### src/rtl/song_pkg.sv
// Shared song definitions: player FSM states and note word layout.
// Latency: none, declarations and a pure helper function only.
// Backpressure: not applicable.
package song_pkg;

  // Player states, shared with the note ROM generator and the progress display.
  typedef enum logic [2:0] {
    ST_IDLE  = 3'd0,
    ST_FETCH = 3'd1,
    ST_LOAD  = 3'd2,
    ST_PLAY  = 3'd3,
    ST_PAUSE = 3'd4,
    ST_DONE  = 3'd5
  } state_e;

  // Note word layout: pitch code in the upper byte, duration in beats in the lower byte.
  localparam int PITCH_MSB = 15;
  localparam int PITCH_LSB = 8;
  localparam int DUR_MSB   = 7;
  localparam int DUR_LSB   = 0;

  // A zero duration terminates the song.
  localparam logic [7:0] END_MARKER = 8'd0;

  typedef struct packed {
    logic [PITCH_MSB-PITCH_LSB:0] pitch;
    logic [DUR_MSB-DUR_LSB:0]     dur;
  } note_t;

  // Beat counter increment that sticks at all-ones instead of wrapping.
  function automatic logic [15:0] sat_inc16(input logic [15:0] v);
    return (v == 16'hFFFF) ? v : v + 16'd1;
  endfunction

endpackage

### src/rtl/beat_timer.sv
// Beat timer: tick down-counter that reloads each beat, plus the articulation-gap compare.
// Latency: zero flag is combinational on the current count; gap flag reflects the count after the next edge.
// Backpressure: none; freeze holds the count for as long as it is asserted.
module beat_timer #(
  parameter logic [23:0] TICKS_PER_BEAT = 24'd6_250_000,
  parameter logic [23:0] GAP_TICKS      = 24'd500_000
) (
  input  logic clk,
  input  logic rst,
  input  logic clr,
  input  logic load,
  input  logic en,
  input  logic freeze,
  output logic zero,
  output logic gap_next
);

  logic [23:0] tick_cnt;
  logic [23:0] tick_nxt;
  logic        counting;

  assign counting = en && !freeze;

  // Next count: clear beats reload, reload beats counting; a beat boundary restarts the count.
  always_comb begin
    tick_nxt = tick_cnt;
    if (clr) begin
      tick_nxt = '0;
    end else if (load) begin
      tick_nxt = TICKS_PER_BEAT - 24'd1;
    end else if (counting) begin
      tick_nxt = (tick_cnt == '0) ? TICKS_PER_BEAT - 24'd1 : tick_cnt - 24'd1;
    end
  end

  assign zero     = counting && (tick_cnt == '0);
  assign gap_next = (tick_nxt < GAP_TICKS);

  // Tick counter state.
  always_ff @(posedge clk or negedge rst) begin
    if (!rst) begin
      tick_cnt <= '0;
    end else begin
      tick_cnt <= tick_nxt;
    end
  end

endmodule

### src/rtl/song_sequencer.sv
// Song sequencer: walks a note ROM at a fixed tempo and drives play/pause/done status.
// Latency: start pulse to sounding note is 3 cycles; every output is registered.
// Backpressure: none; button pulses arriving in states that do not accept them are dropped.
module song_sequencer
  import song_pkg::*;
#(
  parameter logic [23:0] TICKS_PER_BEAT = 24'd6_250_000,
  parameter logic [23:0] GAP_TICKS      = 24'd500_000,
  parameter int          ADDR_W         = 8,
  parameter logic [7:0]  SONG_LEN       = 8'd255
) (
  input  logic              clk,
  input  logic              rst,
  input  logic              btn_play,
  input  logic              btn_reset,
  output logic [ADDR_W-1:0] note_addr,
  input  logic [15:0]       note_data,
  output logic [7:0]        note_pitch,
  output logic              note_on,
  output logic              play,
  output logic              song_done,
  output logic              reset_player,
  output logic              beat_tick,
  output logic [15:0]       beats_elapsed
);

  localparam logic [2:0] S_IDLE  = ST_IDLE;
  localparam logic [2:0] S_FETCH = ST_FETCH;
  localparam logic [2:0] S_LOAD  = ST_LOAD;
  localparam logic [2:0] S_PLAY  = ST_PLAY;
  localparam logic [2:0] S_PAUSE = ST_PAUSE;
  localparam logic [2:0] S_DONE  = ST_DONE;

  logic [2:0]        state, state_nxt;
  logic [ADDR_W-1:0] addr_nxt;
  logic [7:0]        pitch_nxt;
  logic [7:0]        dur_cnt, dur_nxt;
  logic [15:0]       beats_nxt;
  logic              rp_nxt, bt_nxt, on_nxt;
  logic              tmr_clr, tmr_load, tmr_en, tmr_freeze, tmr_zero, tmr_gap;
  note_t             word;

  assign word = note_data;

  // The timer only runs in PLAY; a play press that cycle pauses without consuming a tick.
  assign tmr_en     = (state == S_PLAY) && !btn_reset;
  assign tmr_freeze = btn_play;

  beat_timer #(
    .TICKS_PER_BEAT(TICKS_PER_BEAT),
    .GAP_TICKS     (GAP_TICKS)
  ) u_beat_timer (
    .clk     (clk),
    .rst     (rst),
    .clr     (tmr_clr),
    .load    (tmr_load),
    .en      (tmr_en),
    .freeze  (tmr_freeze),
    .zero    (tmr_zero),
    .gap_next(tmr_gap)
  );

  // Player FSM and next values of everything it owns; btn_reset overrides any state.
  always_comb begin
    state_nxt = state;
    addr_nxt  = note_addr;
    pitch_nxt = note_pitch;
    dur_nxt   = dur_cnt;
    beats_nxt = beats_elapsed;
    rp_nxt    = 1'b0;
    bt_nxt    = 1'b0;
    tmr_clr   = 1'b0;
    tmr_load  = 1'b0;
    if (btn_reset) begin
      state_nxt = S_IDLE;
      addr_nxt  = '0;
      pitch_nxt = '0;
      dur_nxt   = '0;
      beats_nxt = '0;
      rp_nxt    = 1'b1;
      tmr_clr   = 1'b1;
    end else begin
      case (state)
        S_IDLE: begin
          if (btn_play) begin
            state_nxt = S_FETCH;
            addr_nxt  = '0;
            beats_nxt = '0;
          end
        end
        S_FETCH: state_nxt = S_LOAD;
        S_LOAD: begin
          if ((word.dur == END_MARKER) || (note_addr == ADDR_W'(SONG_LEN))) begin
            state_nxt = S_DONE;
          end else begin
            state_nxt = S_PLAY;
            pitch_nxt = word.pitch;
            dur_nxt   = word.dur;
            tmr_load  = 1'b1;
          end
        end
        S_PLAY: begin
          if (btn_play) begin
            state_nxt = S_PAUSE;
          end else if (tmr_zero) begin
            bt_nxt    = 1'b1;
            beats_nxt = sat_inc16(beats_elapsed);
            dur_nxt   = dur_cnt - 8'd1;
            if (dur_cnt == 8'd1) begin
              addr_nxt  = note_addr + ADDR_W'(1);
              state_nxt = S_FETCH;
            end
          end
        end
        S_PAUSE: begin
          if (btn_play) state_nxt = S_PLAY;
        end
        S_DONE: begin
          if (btn_play) begin
            rp_nxt    = 1'b1;
            addr_nxt  = '0;
            beats_nxt = '0;
            state_nxt = S_FETCH;
          end
        end
        default: state_nxt = S_IDLE;
      endcase
    end
  end

  // note_on is judged on post-edge counters so the gap lands on the last GAP_TICKS of the note.
  assign on_nxt = (state_nxt == S_PLAY) && !((dur_nxt == 8'd1) && tmr_gap);

  // State and registered outputs.
  always_ff @(posedge clk or negedge rst) begin
    if (!rst) begin
      state         <= S_IDLE;
      note_addr     <= '0;
      note_pitch    <= '0;
      dur_cnt       <= '0;
      beats_elapsed <= '0;
      note_on       <= 1'b0;
      play          <= 1'b0;
      song_done     <= 1'b0;
      reset_player  <= 1'b0;
      beat_tick     <= 1'b0;
    end else begin
      state         <= state_nxt;
      note_addr     <= addr_nxt;
      note_pitch    <= pitch_nxt;
      dur_cnt       <= dur_nxt;
      beats_elapsed <= beats_nxt;
      note_on       <= on_nxt;
      play          <= (state_nxt == S_PLAY);
      song_done     <= (state_nxt == S_DONE);
      reset_player  <= rp_nxt;
      beat_tick     <= bt_nxt;
    end
  end

endmodule

### config.mk
export PLATFORM = asap7
export DESIGN_NAME = song_sequencer
export DESIGN_NICKNAME = d
export VERILOG_FILES = /design/src/rtl/song_pkg.sv /design/src/rtl/beat_timer.sv /design/src/rtl/song_sequencer.sv
export SDC_FILE = /design/constraint.sdc
export NUM_CORES = 1
export LEC_CHECK = 0
export ABC_AREA = 1
export BUFFER_PORTS_ARGS = -buffer_cell BUFx4_ASAP7_75t_R
export CAP_MARGIN = 25
export CORE_MARGIN = 1.2
export CORE_UTILIZATION = 55
export CORNER = WC
export DETAILED_ROUTE_END_ITERATION = 8
export GPL_ROUTABILITY_DRIVEN = 1
export PLACE_DENSITY_LB_ADDON = 0.15
export SLEW_MARGIN = 20
export SYNTH_ARGS = -nofsm -noshare
export SYNTH_HDL_FRONTEND = slang
export SYNTH_HIERARCHICAL = 1
export SYNTH_MINIMUM_KEEP_SIZE = 0
export SYNTH_SLANG_ARGS = --single-unit
### constraint.sdc
# times in ps, capacitances in fF
create_clock -name clk -period 760 [get_ports clk]
set_input_delay 114 -clock clk [delete_from_list [all_inputs] [get_ports clk]]
set_output_delay 114 -clock clk [all_outputs]
set_load 2 [all_outputs]
# ---- Word-level counts from Yosys, hierarchy flattened
# Cells that the tools add are included.
dict set report totals {
  elab_cells 94
  reg_bits 72
  inputBits 20
  out_inout_bits 37
}
dict set report classes {
  reduce_logical 18
  magnitude_cmp 1
  addsub 4
  n_eq_ne 17
  n_mux 43
}
# cell count
set op_table {}
lappend op_table {{$mux W24} 4}
lappend op_table {{$mux W8} 12}
lappend op_table {{$mux W16} 5}
lappend op_table {{$pmux W16 S2} 1}
lappend op_table {{$pmux W8 S2} 2}
lappend op_table {{$logic_not A24 Y1} 1}
lappend op_table {{$lt A24 B19 Y1 const B} 1}
lappend op_table {{$sub A24 B1 Y24 const B} 1}
lappend op_table {{$mux W3} 7}
lappend op_table {{$add A16 B1 Y16 const B} 1}
lappend op_table {{$eq A16 B16 Y1 const B} 1}
lappend op_table {{$eq A8 B1 Y1 const B} 2}
lappend op_table {{$pmux W3 S5} 1}
lappend op_table {{$mux W1} 11}
lappend op_table {{$reduce_and A5 Y1} 2}
lappend op_table {{$eq A3 B2 Y1 const B} 3}
lappend op_table {{$eq A3 B3 Y1 const B} 3}
lappend op_table {{$ne A3 B3 Y1 const B} 3}
lappend op_table {{$add A8 B1 Y8 const B} 1}
lappend op_table {{$eq A8 B8 Y1 const B} 1}
lappend op_table {{$logic_not A8 Y1} 1}
lappend op_table {{$sub A8 B1 Y8 const B} 1}
lappend op_table {{$logic_and A1 B1 Y1} 5}
lappend op_table {{$eq A3 B1 Y1 const B} 1}
lappend op_table {{10 further kinds} 12}

# ---- Logic depth before layout (Yosys ltp)
# Gate-level depths: netlist of the first run.
dict set report logic_depth {
  depth_word 12
  mapped_depth 22
  mapped_depth_nobuf 20
}

# ---- Hierarchy
# Netlist of the first run, hierarchy kept.
# module seq_area_each_um2 cells_each n_inst area_per_inst_um2
set by_module_without_submodules {}
lappend by_module_without_submodules {song_sequencer 18.196 358 1 48.420}
lappend by_module_without_submodules {beat_timer 9.098 233 1 29.452}

# ---- Worst setup path after synthesis of the first run
# No wires, ideal clock.
dict set report synth_path {
  path_type {flip-flop to flip-flop}
  startpoint {register state[1]}
  endpoint {register note_on}
  setup_ps 36.6
  n_path_buf 2
  t_arrival_ps 767.7
  required_time_ps 723.4
  path_slack_ps -44.2
  path_stages_with_launch 23
  period_less_slack_ps 804.2
  cell_sequence {DFFASRHQNx1 -> INVx1 -> NAND2x1 -> NOR2x1 -> BUFx2 -> AND2x2 -> BUFx3 -> INVx2 -> NOR2x2 -> INVx2 -> NOR3x2 -> NAND2x1 -> INVx1 -> INVx1 -> NOR2x1 -> AND3x1 -> AND2x2 -> NAND2x1 -> OAI21x1 -> NOR2x1 -> NAND2x1 -> NOR3x1 -> AOI21x1}
}
dict set report synth_via {
  elab_chain_len 12
  word_cells_on_any_way 32
  cone_classes {order compare (1); eq/ne (7); mux (16); reduce/logical (8)}
}
# item line
set synth_rtl {}
lappend synth_rtl {{start, declared} song_sequencer.sv:34} ;# logic [2:0] state, state_nxt;
lappend synth_rtl {{start signal, assigned} song_sequencer.sv:148} ;# state <= state_nxt;
lappend synth_rtl {{$eq A3 B2 Y1 (*)} song_sequencer.sv:46} ;# assign tmr_en = (state == S_PLAY) && !btn_reset;
lappend synth_rtl {{$logic_and A1 B1 Y1 (*)} song_sequencer.sv:46}
lappend synth_rtl {{via tmr_en} song_sequencer.sv:40} ;# logic tmr_clr, tmr_load, tmr_en, tmr_freeze, tmr_zero, tmr_gap;
lappend synth_rtl {{$logic_and A1 B1 Y1 (*)} beat_timer.sv:22} ;# assign counting = en && !freeze;
lappend synth_rtl {{$logic_and A1 B1 Y1 (*)} beat_timer.sv:36} ;# assign zero = counting && (tick_cnt == '0);
lappend synth_rtl {{via tmr_zero} song_sequencer.sv:40}
lappend synth_rtl {{$mux W8} song_sequencer.sv:105} ;# end else if (tmr_zero) begin
lappend synth_rtl {{$mux W8} song_sequencer.sv:103} ;# if (btn_play) begin
lappend synth_rtl {{$pmux W8 S2} song_sequencer.sv:83} ;# case (state)
lappend synth_rtl {{$mux W8} song_sequencer.sv:74} ;# if (btn_reset) begin
lappend synth_rtl {{$eq A8 B1 Y1} song_sequencer.sv:132} ;# assign on_nxt = (state_nxt == S_PLAY) && !((dur_nxt == 8'd1) && tmr_gap);
lappend synth_rtl {{$logic_and A1 B1 Y1} song_sequencer.sv:132}
lappend synth_rtl {{$logic_not A1 Y1} song_sequencer.sv:132}
lappend synth_rtl {{$logic_and A1 B1 Y1 (*)} song_sequencer.sv:132}
lappend synth_rtl {{via on_nxt} song_sequencer.sv:39} ;# logic rp_nxt, bt_nxt, on_nxt;
lappend synth_rtl {{end signal, assigned} song_sequencer.sv:153} ;# note_on <= on_nxt;
lappend synth_rtl {{end, declared} song_sequencer.sv:19} ;# output logic note_on,
# Mark *: on every way through the listed nets, which the timed path passes. The rest lies on a longest branch.
# A chain may end at the register's enable or synchronous reset.

# ---- Worst setup path in the final report of the first run
dict set report layout_path {
  startpoint {register state[2]}
  endpoint {register note_on}
}
dict set report layout_via {
  elab_chain_len 12
  word_cells_on_any_way 32
  cone_classes {order compare (1); eq/ne (7); mux (16); reduce/logical (8)}
}
# item line
set layout_rtl {}
lappend layout_rtl {{$eq A3 B2 Y1 (*)} song_sequencer.sv:46}
lappend layout_rtl {{$logic_and A1 B1 Y1 (*)} song_sequencer.sv:46}
lappend layout_rtl {{$logic_and A1 B1 Y1 (*)} beat_timer.sv:22}
lappend layout_rtl {{$logic_and A1 B1 Y1 (*)} beat_timer.sv:36}
lappend layout_rtl {{via tmr_zero} song_sequencer.sv:40}
lappend layout_rtl {{$mux W8} song_sequencer.sv:105}
lappend layout_rtl {{$mux W8} song_sequencer.sv:103}
lappend layout_rtl {{$pmux W8 S2} song_sequencer.sv:83}
lappend layout_rtl {{$mux W8} song_sequencer.sv:74}
lappend layout_rtl {{$eq A8 B1 Y1} song_sequencer.sv:132}
lappend layout_rtl {{$logic_and A1 B1 Y1} song_sequencer.sv:132}
lappend layout_rtl {{$logic_not A1 Y1} song_sequencer.sv:132}
lappend layout_rtl {{$logic_and A1 B1 Y1 (*)} song_sequencer.sv:132}
lappend layout_rtl {{via on_nxt} song_sequencer.sv:39}
# Marked as above.

==> impl_metrics.ini, run 1 <==
[grt]
grt_max_degree = 54
grt_pass1_wl_mm = 2.49
grt_pass1_vias = 5209
grt_use_total_pct = 9.14
gr-total-overflow = 0

[cells_and_area]
fillers = 762
n_antenna_cell = 0
drive_gt1_share_pct = 25.0
nets = 751
areaGrowthSynthToFinish_pct = 16.8

[sta]
min_period_ps = 729
relSlewSlack_pct = 34.3
worst_slack_ps = 30.9
setup_tns_ps = 0
post-route-period-util_pct = 95.9
hold_viol_final = 0
final_max_slew_viol_count = 0
fmax_ghz = 1.37
tightest_slew_ps = 210
clock_skew_ps = 6.09
rsz0062_at_grt = no
setup_violations = 0

[setup_path]
path_cells = NAND2x1 -> NOR2x1 -> AND2x2 -> INVx3 -> NOR2x2 -> INVx3 -> NOR3x2 -> NAND2x1 -> INVx1 -> INVx1 -> NOR2x1 -> AND3x4 -> NAND2x1 -> OAI21x1 -> AOI21x1 -> NOR2x1 -> NAND3x1 -> NOR3x1 -> AOI21x1
cp-end-kind = register
worstPathMaxFanout = 6
path_class = register to register
max_stage_delay_ps = 117
cp_slowest_cell = DFFASRHQNx1
critPathLaunchType = register
worstPathArrival_ps = 794
required_ps = 825

[floorplanning]
io_pins = 57
initial_core_util_pct = 56.7
die_h_um = 14.3
rows = 43
die_area_um2 = 204
core_um2 = 137
die_w_um = 14.3

[detailed_routing]
ant_nets = 0
wire_per_inst_um = 1.80
drc_errors = 0
drtPass1Iterations = 4
vias = 5400
drtIter0Drc = 116
drt_wl_total_mm = 1.48
routed_via_density = 6.57

[yosys]
yosys.cell_types.count = 41
synth_compound_area_share_pct = 16.9
synth_adder_area_share_pct = 0
syn_inst = 591
synth_ff_type = DFFASRHQNx1
synth_xor_area_share_pct = 1.85
synth_comb_area_leader = simple AND/OR/NAND/NOR gates
synth_seq_cells = 72
ys_seq_area_share_pct = 35.0
synth-simple-area-share_pct = 38.0
avgSynthCellArea_um2 = 0.132
async_reset_ff_share_pct = 100
yosysWarnings = 33
syn_area_um2 = 77.9

[cts]
cts-htree-levels = 3
clk_pin_slew_ps = 37
cts_buffers = 9
cts_tree = built
clk_latency_ps = 93
cts_root_buf = BUFx4
hold_buffers = 0
cts.sinks = 72
cts_buffer_depth = 2

[pwr]
finalPower_uw = 170
cellPowerDensity_nw_per_um2 = 1870
peakVddDrop_mv = 0.945
p_leak_nw = 1050

[run_status]
status = complete, no violations

[worst_hold_path]
hold_class = primary input to asynchronous set/reset pin

[job]
drv_cap = 0

[placement]
routabilityCongestion = 0.562
port_buffers = 56
hpwl_mm = 1.18
preCtsSetupSlack_ps = 12.8
[final cells by class]
type	count	area, um^2	share of cell area (%)
Clock buffer	10	1.12	1.23
Clock inverter	6	0.510	0.561
Inverter	107	4.93	5.42
Multi-Input combinational cell	397	44.5	48.9
Sequential cell	72	27.3	30.0
Tap cell	86	2.51	2.76
Tie cell	72	3.15	3.46
Timing Repair Buffer	72	6.95	7.65
[power breakdown]
| part | leakage (nW) | total, mW | internal (mW) | switching [mW] |
|---|---|---|---|---|
| clock | 27.2 | 0.0571 | 0.0241 | 0.0330 |
| combinational | 892 | 0.0544 | 0.0197 | 0.0338 |
| sequential | 133 | 0.0583 | 0.0546 | 0.00353 |
[cell usage after synthesis, types with 2 or more instances]
cell	count	area share, %
AOI21x1	21	3.1
NAND3x2	3	1.1
BUFx6f	2	0.37
INVx2	7	0.52
TIEHIx1	2	0.11
XOR2x2	5	1.0
OR4x1	2	0.26
BUFx2	6	0.56
OR3x1	11	1.2
OA211x2	2	0.30
AO22x1	9	1.5
INVx1	98	5.5
DFFASRHQNx1	72	35
OAI22x1	3	0.56
XNOR2x2	4	0.82
NAND2x1	67	7.5
OA21x2	13	1.7
AND3x1	12	1.3
OAI21x1	41	6.1
AOI211x1	2	0.45
AND2x2	30	3.4
NAND3x1	32	6.6
NOR3x1	11	2.3
BUFx3	2	0.22
NAND2x2	8	1.5
NOR3x2	4	1.5
NOR2x2	10	1.9
AO21x1	21	2.4
AND4x1	7	0.92
AO32x1	2	0.30
NOR2x1	72	8.1
[placed cells by master (no fill, tap or decap), drive strengths merged, types with 7 or more instances in the layout]
| master | Yosys | final |
|---|---|---|
| INV | 107 | 113 |
| NOR2 | 82 | 82 |
| BUF | 13 | 82 |
| NAND2 | 75 | 75 |
| DFFASRHQN | 72 | 72 |
| TIEHI | 2 | 72 |
| OAI21 | 41 | 41 |
| NAND3 | 35 | 35 |
| AND2 | 31 | 31 |
| AO21 | 21 | 21 |
| AOI21 | 21 | 21 |
| NOR3 | 15 | 15 |
| OA21 | 13 | 13 |
| AND3 | 12 | 12 |
| OR3 | 11 | 11 |
| AO22 | 9 | 9 |
| AND4 | 7 | 7 |
[worst max-delay path: cells and delay by family (launching register included)]
kind                   cells  cell delay (ps)
buffers and inverters      4              100
and+or+nand+nor           12              415
DFF                        1              117
AOI/OAI and AO/OA          3               65
[per-layer routing]
layer / track usage [%] / vias up / routed length (um)
M7: 0 / - / 0
M6: 0 / 0 / 0
M5: 2.70 / 0 / 40
M4: 2.25 / 38 / 135
M3: 19.0 / 307 / 746
M2: 20.5 / 2967 / 560
M1: - / 2088 / -
[final timing paths]
| check | startpoint | cells after the start | slack, ps | endpoint |
|---|---|---|---|---|
| worst max-delay path | state[2] | 19 | 31 | note_on |
| min in group clk | note_data[10] | 2 | 58 | note_pitch[2] |
| worst min register to register | note_pitch[1] | 2 | 104 | note_pitch[1] |
| max in group asynchronous | rst | 2 | 537 | dur_cnt[6] |
| worst min-delay path | rst | 1 | 55 | beats_elapsed[6] |
| worst max register to register | state[2] | 19 | 31 | note_on |
[registers in the layout, indices dropped and copies added, names as in the netlist]
| signal | flops |
|---|---|
| beat_tick | 1 |
| beats_elapsed | 16 |
| dur_cnt | 8 |
| note_addr | 8 |
| note_on | 1 |
| note_pitch | 8 |
| play | 1 |
| reset_player | 1 |
| song_done | 1 |
| state | 3 |
| u_beat_timer/tick_cnt | 24 |
[cells by family (layout without fill, tap and decap cells)]
kind of cell	after synthesis	after routing
AO/OA/AOI/OAI	116	116
flip-flops	72	72
XOR/XNOR	9	9
other	2	72
AND/OR/NAND/NOR	272	272
buffers and inverters	120	195
[stage by stage]
step	hold slack (ps)	instance area (um^2)	util, %	instances
floorplan	85.8	81.3	-	661
global placement	102	89.2	65.0	805
detailed placement	104	89.2	65.0	805
CTS	54.1	90.8	66.1	821
global route	48.9	91.0	66.2	822
finish	54.5	91.0	66.2	822
[repair_timing]
item	in CTS	in global routing
setup buffers	0	1
endpoints found under the setup margin	0	1
resized for setup	0	3
endpoints found under the hold margin	0	0
No activity file was read; power rests on OpenSTA's default activity.
==> run 2, diff against run 1 <==
--- a/config.mk
+++ b/config.mk
@@ -8,7 +8,7 @@
 export ABC_AREA = 1
 export BUFFER_PORTS_ARGS = -buffer_cell BUFx4_ASAP7_75t_R
 export CAP_MARGIN = 25
-export CORE_MARGIN = 1.2
+export CORE_MARGIN = 0.5
 export CORE_UTILIZATION = 55
 export CORNER = WC
 export DETAILED_ROUTE_END_ITERATION = 8
==> impl_metrics.ini, run 2 (synthesized netlist as in run 1, its figures left out) <==
[run_status]
status = complete, no violations

[worst_hold_path]
hold_class = primary input to register
hp-start = note_data[8]
hold_path_end = note_pitch[0]
hold_depth = 2

[sta]
hold_viol_final = 0
worst_slack_ps = 32.3
setup_tns_ps = 0
final_max_slew_viol_count = 0
fmax_ghz = 1.37
setup_violations = 0
relSlewSlack_pct = 32.8
min_period_ps = 728
tightest_slew_ps = 215
rsz0062_at_grt = no
clock_skew_ps = 6.91
post-route-period-util_pct = 95.8

[detailed_routing]
vias = 5355
ant_nets = 0
drtIter0Drc = 81
routed_via_density = 6.54
drc_errors = 0
drt_wl_total_mm = 1.44
wire_per_inst_um = 1.76
drtPass1Iterations = 6

[setup_path]
rr_worst_depth = 18
worstPathArrival_ps = 795
r2r_slack_ps = 32
r2r_end = note_on
worstReg2RegStart = state[2]
required_ps = 827
cp-end-kind = register
critPathLaunchType = register
worstPathMaxFanout = 6
path_class = register to register

[grt]
grt_pass1_wl_mm = 2.39
gr-total-overflow = 0
grt_pass1_vias = 5073
grt_max_degree = 50
grt_use_total_pct = 11.2

[pwr]
cellPowerDensity_nw_per_um2 = 1910
finalPower_uw = 174
peakVddDrop_mv = 0.927
p_leak_nw = 1050

[floorplanning]
core_um2 = 137
die_w_um = 12.9
initial_core_util_pct = 56.7
die_h_um = 12.9
die_area_um2 = 166
rows = 43
io_pins = 57

[cells_and_area]
reg.largest.list = u_beat_timer/tick_cnt (24), beats_elapsed (16)
largest_reg_flops = 24
n_antenna_cell = 0
nets = 748
areaGrowthSynthToFinish_pct = 16.8
final_cell_mix = INVx1, DFFASRHQNx1, TIEHIx1
top_register = u_beat_timer/tick_cnt
drive_gt1_share_pct = 24.8
mostFrequentLayoutCell = INVx1

[cts]
cts.repair.resized = 0
cts-htree-levels = 3
cts_buffer_depth = 2
hold_buffers = 0
cts_root_buf = BUFx4
cts_buffers = 9
clk_latency_ps = 94
cts.sinks = 72
cts_tree = built
clk_pin_slew_ps = 38
cts_setup_buffers = 0

[placement]
port_buffers = 56
preCtsSetupSlack_ps = 19.0
routabilityCongestion = 0.534
hpwl_mm = 1.11

[job]
drv_cap = 0
-- run 2: metal layers --
metal	vias to the layer above	GRT usage [%]	wire length [um]
M1	2082	-	-
M2	2982	26.2	559
M3	259	23.2	749
M4	32	2.30	94
M5	0	3.34	35
M6	0	0	0
M7	-	0	0
-- run 2: how the worst max path moves through the flow --
stage / depth (start not counted) / start / slack, ps / to
4_1_cts: 20 / note_addr[1] / 18 / note_on
5_1_grt: 19 / state[2] / 0.7 / note_on
3_3_place_gp: 18 / note_data[3] / 28 / note_on
3_5_place_dp: 18 / note_data[3] / 19 / note_on
2_1_floorplan: 22 / state[1] / 1 / note_on
6_report: 18 / state[2] / 32 / note_on
-- run 2: layout make-up --
| type | count | area (um^2) |
|---|---|---|
| tie | 72 | 3.15 |
| multi-input combinational | 397 | 44.5 |
| timing repair buffer | 69 | 6.78 |
| clock inverter | 3 | 0.277 |
| fill | 720 | 46.3 |
| sequential | 72 | 27.3 |
| tap | 86 | 2.51 |
| inverter | 107 | 4.93 |
| clock buffer | 13 | 1.47 |
-- run 2: power breakdown --
part           switching (mW)  internal (mW)  leakage (nW)
clock                  0.0323         0.0289          29.8
combinational          0.0337         0.0195           890
sequential            0.00357         0.0546           133
total                  0.0696          0.103          1050
-- run 2: critical path: stages (launching register included) --
cell	delay, ps
DFFASRHQNx1	116
NAND2x1	40
NOR2x1	24
AND2x2	42
INVx3	17
NOR2x2	32
INVx3	30
NOR3x2	31
NAND2x1	37
INVx1	26
INVx1	27
NOR2x1	40
AND3x4	53
AND2x2	43
NOR3x1	27
NOR2x1	32
NAND2x1	30
NOR3x1	27
AOI21x1	20
-- run 2: per-stage QoR --
step                cell area (um^2)  utilization (%)  instances  hold WS (ps)
floorplan                       81.3                -        661          85.8
global placement                89.1             64.9        803           104
detailed placement              89.1             64.9        803           103
CTS                             90.8             66.1        819          52.2
global route                    91.0             66.2        819          48.4
finish                          91.0             66.2        819          54.8
==> run 3, diff against run 2 <==
--- a/config.mk
+++ b/config.mk
@@ -11,6 +11,8 @@
 export CORE_MARGIN = 0.5
 export CORE_UTILIZATION = 55
 export CORNER = WC
+export CTS_BUF_LIST = BUFx8_ASAP7_75t_R
+export CTS_CLUSTER_DIAMETER = 25
 export DETAILED_ROUTE_END_ITERATION = 8
 export GPL_ROUTABILITY_DRIVEN = 1
 export PLACE_DENSITY_LB_ADDON = 0.15
==> impl_metrics.ini, run 3 (synthesized netlist as in run 1, its figures left out) <==
[placement]
dp_cells = 803
routabilityCongestion = 0.534
place_area_um2 = 89.1
port_buffers = 56
preCtsSetupSlack_ps = 19.0
hpwl_mm = 1.11

[cells_and_area]
n_antenna_cell = 0
fin_area_um2 = 91.3
nets = 748
reg.largest.list = u_beat_timer/tick_cnt (24), beats_elapsed (16)
largest_reg_flops = 24
fillers = 715
drive_gt1_share_pct = 24.6
mostFrequentLayoutCell = INVx1
final_cell_mix = INVx1, DFFASRHQNx1, TIEHIx1
areaGrowthSynthToFinish_pct = 17.2
instances_no_fill = 819
top_register = u_beat_timer/tick_cnt

[job]
drv_cap = 0

[grt]
grt_max_degree = 50
gr-total-overflow = 0
grt_pass1_wl_mm = 2.37
grt_use_total_pct = 11.2
grt_pass1_vias = 5035

[pwr]
intPower_uw = 108
power.share.clock_pct = 37.4
pwr-share-comb_pct = 30.0
power.switching_uw = 70.5
p_sw_share_pct = 39.2
peakVddDrop_mv = 0.987
cellPowerDensity_nw_per_um2 = 1970
seq_power_share_pct = 32.6
finalPower_uw = 180
p_leak_nw = 1060

[cts]
cts_buffer_depth = 2
cts.sinks = 72
clk_pin_slew_ps = 24
cts_root_buf = BUFx8
cts_setup_buffers = 0
cts_buffers = 9
clk_latency_ps = 77
cts-htree-levels = 3
cts_tree = built

[sta]
clock_skew_ps = 4.72
post-route-period-util_pct = 95.6
setup_violations = 0
min_period_ps = 726
hold_viol_final = 0
setup_tns_ps = 0
worst_slack_ps = 33.8
fmax_ghz = 1.38
rsz0062_at_grt = no
final_max_slew_viol_count = 0
tightest_slew_ps = 215
relSlewSlack_pct = 32.9

[setup_path]
max_stage_delay_ps = 113
cp_slowest_cell = DFFASRHQNx1
cp_top_family = simple AND/OR/NAND/NOR gates
required_ps = 807
critPathLaunchType = register
path_class = register to register
cp-end-kind = register
r2r_slack_ps = 34
crit_buf_inv = 4
path_cells = NAND2x1 -> NOR2x1 -> AND2x2 -> INVx3 -> NOR2x2 -> INVx3 -> NOR3x2 -> NAND2x1 -> INVx1 -> INVx1 -> NOR2x1 -> AND3x4 -> NAND2x1 -> OAI21x1 -> AOI21x1 -> NOR2x1 -> NAND3x1 -> NOR3x1 -> AOI21x1
worstPathMaxFanout = 6
worstPathArrival_ps = 773

[detailed_routing]
m3_length_um = 742
drc_errors = 0
wire_per_inst_um = 1.74
wl_m4_um = 91
drtIter0Drc = 109
drtPass1Iterations = 4
vias = 5363
ant_nets = 0
routed_via_density = 6.55
drt_wl_total_mm = 1.43
wl_m2_um = 558

[floorplanning]
core_um2 = 137
io_pins = 57
initial_core_util_pct = 56.7
rows = 43
die_h_um = 12.9
die_w_um = 12.9
die_area_um2 = 166

[worst_hold_path]
hold_class = primary input to register

[run_status]
status = complete, no violations
[run 3: metal layers]
metal | global-route usage, % | vias up | share of wire, %
M7 | 0 | - | 0
M6 | 0 | 0 | 0
M5 | 3.34 | 0 | 2.4
M4 | 2.25 | 32 | 6.4
M3 | 22.9 | 233 | 52
M2 | 26.2 | 3016 | 39
M1 | - | 2082 | -
[run 3: final timing paths]
path	startpoint	endpoint	depth (start not counted)
setup reg to reg	state[2]	note_on	19
hold / removal	note_data[8]	note_pitch[0]	2
setup / recovery	state[2]	note_on	19
hold reg to reg	note_pitch[0]	note_pitch[0]	2
min in group asynchronous	rst	beats_elapsed[6]	1
max in group asynchronous	rst	u_beat_timer/tick_cnt[1]	2
[run 3: power by group through the flow]
stage | Combinational [mW] | Sequential [mW] | Clock [mW]
after CTS | 0.0538 | 0.0586 | 0.0683
after floorplan | 0.0437 | 0.0595 | 0
after global routing | 0.0567 | 0.0588 | 0.0716
final | 0.0541 | 0.0586 | 0.0673
after detailed placement | 0.0535 | 0.0598 | 0
after global placement | 0.0532 | 0.0598 | 0
[run 3: area by class of cell]
cell class                      instances  area, um^2  share of cell area [%]
Clock buffer                            9        1.57                    1.73
Clock inverter                          7       0.481                   0.527
Inverter                              107        4.93                    5.40
Multi-Input combinational cell        397        44.5                    48.8
Sequential cell                        72        27.3                    29.9
Tap cell                               86        2.51                    2.75
Tie cell                               72        3.15                    3.45
Timing Repair Buffer                   69        6.78                    7.43
[run 3: repair_timing]
| item | in CTS | in global routing |
|---|---|---|
| setup endpoints to repair | 0 | 1 |
| hold buffers | 0 | 0 |
| resized for setup | 0 | 4 |
[run 3: metrics by stage]
step	hold WS (ps)	util [%]
2_1_floorplan	85.8	-
3_3_place_gp	104	64.9
6_report	76.5	66.5
3_5_place_dp	103	64.9
5_1_grt	72.8	66.5
4_1_cts	75.0	66.4
[run 3: worst register-to-register path: stages (launching register included)]
cell	delay [ps]
DFFASRHQNx1	113
NAND2x1	41
NOR2x1	25
AND2x2	42
INVx3	17
NOR2x2	32
INVx3	32
NOR3x2	31
NAND2x1	38
INVx1	26
INVx1	27
NOR2x1	40
AND3x4	54
NAND2x1	29
OAI21x1	24
AOI21x1	21
NOR2x1	27
NAND3x1	29
NOR3x1	29
AOI21x1	20
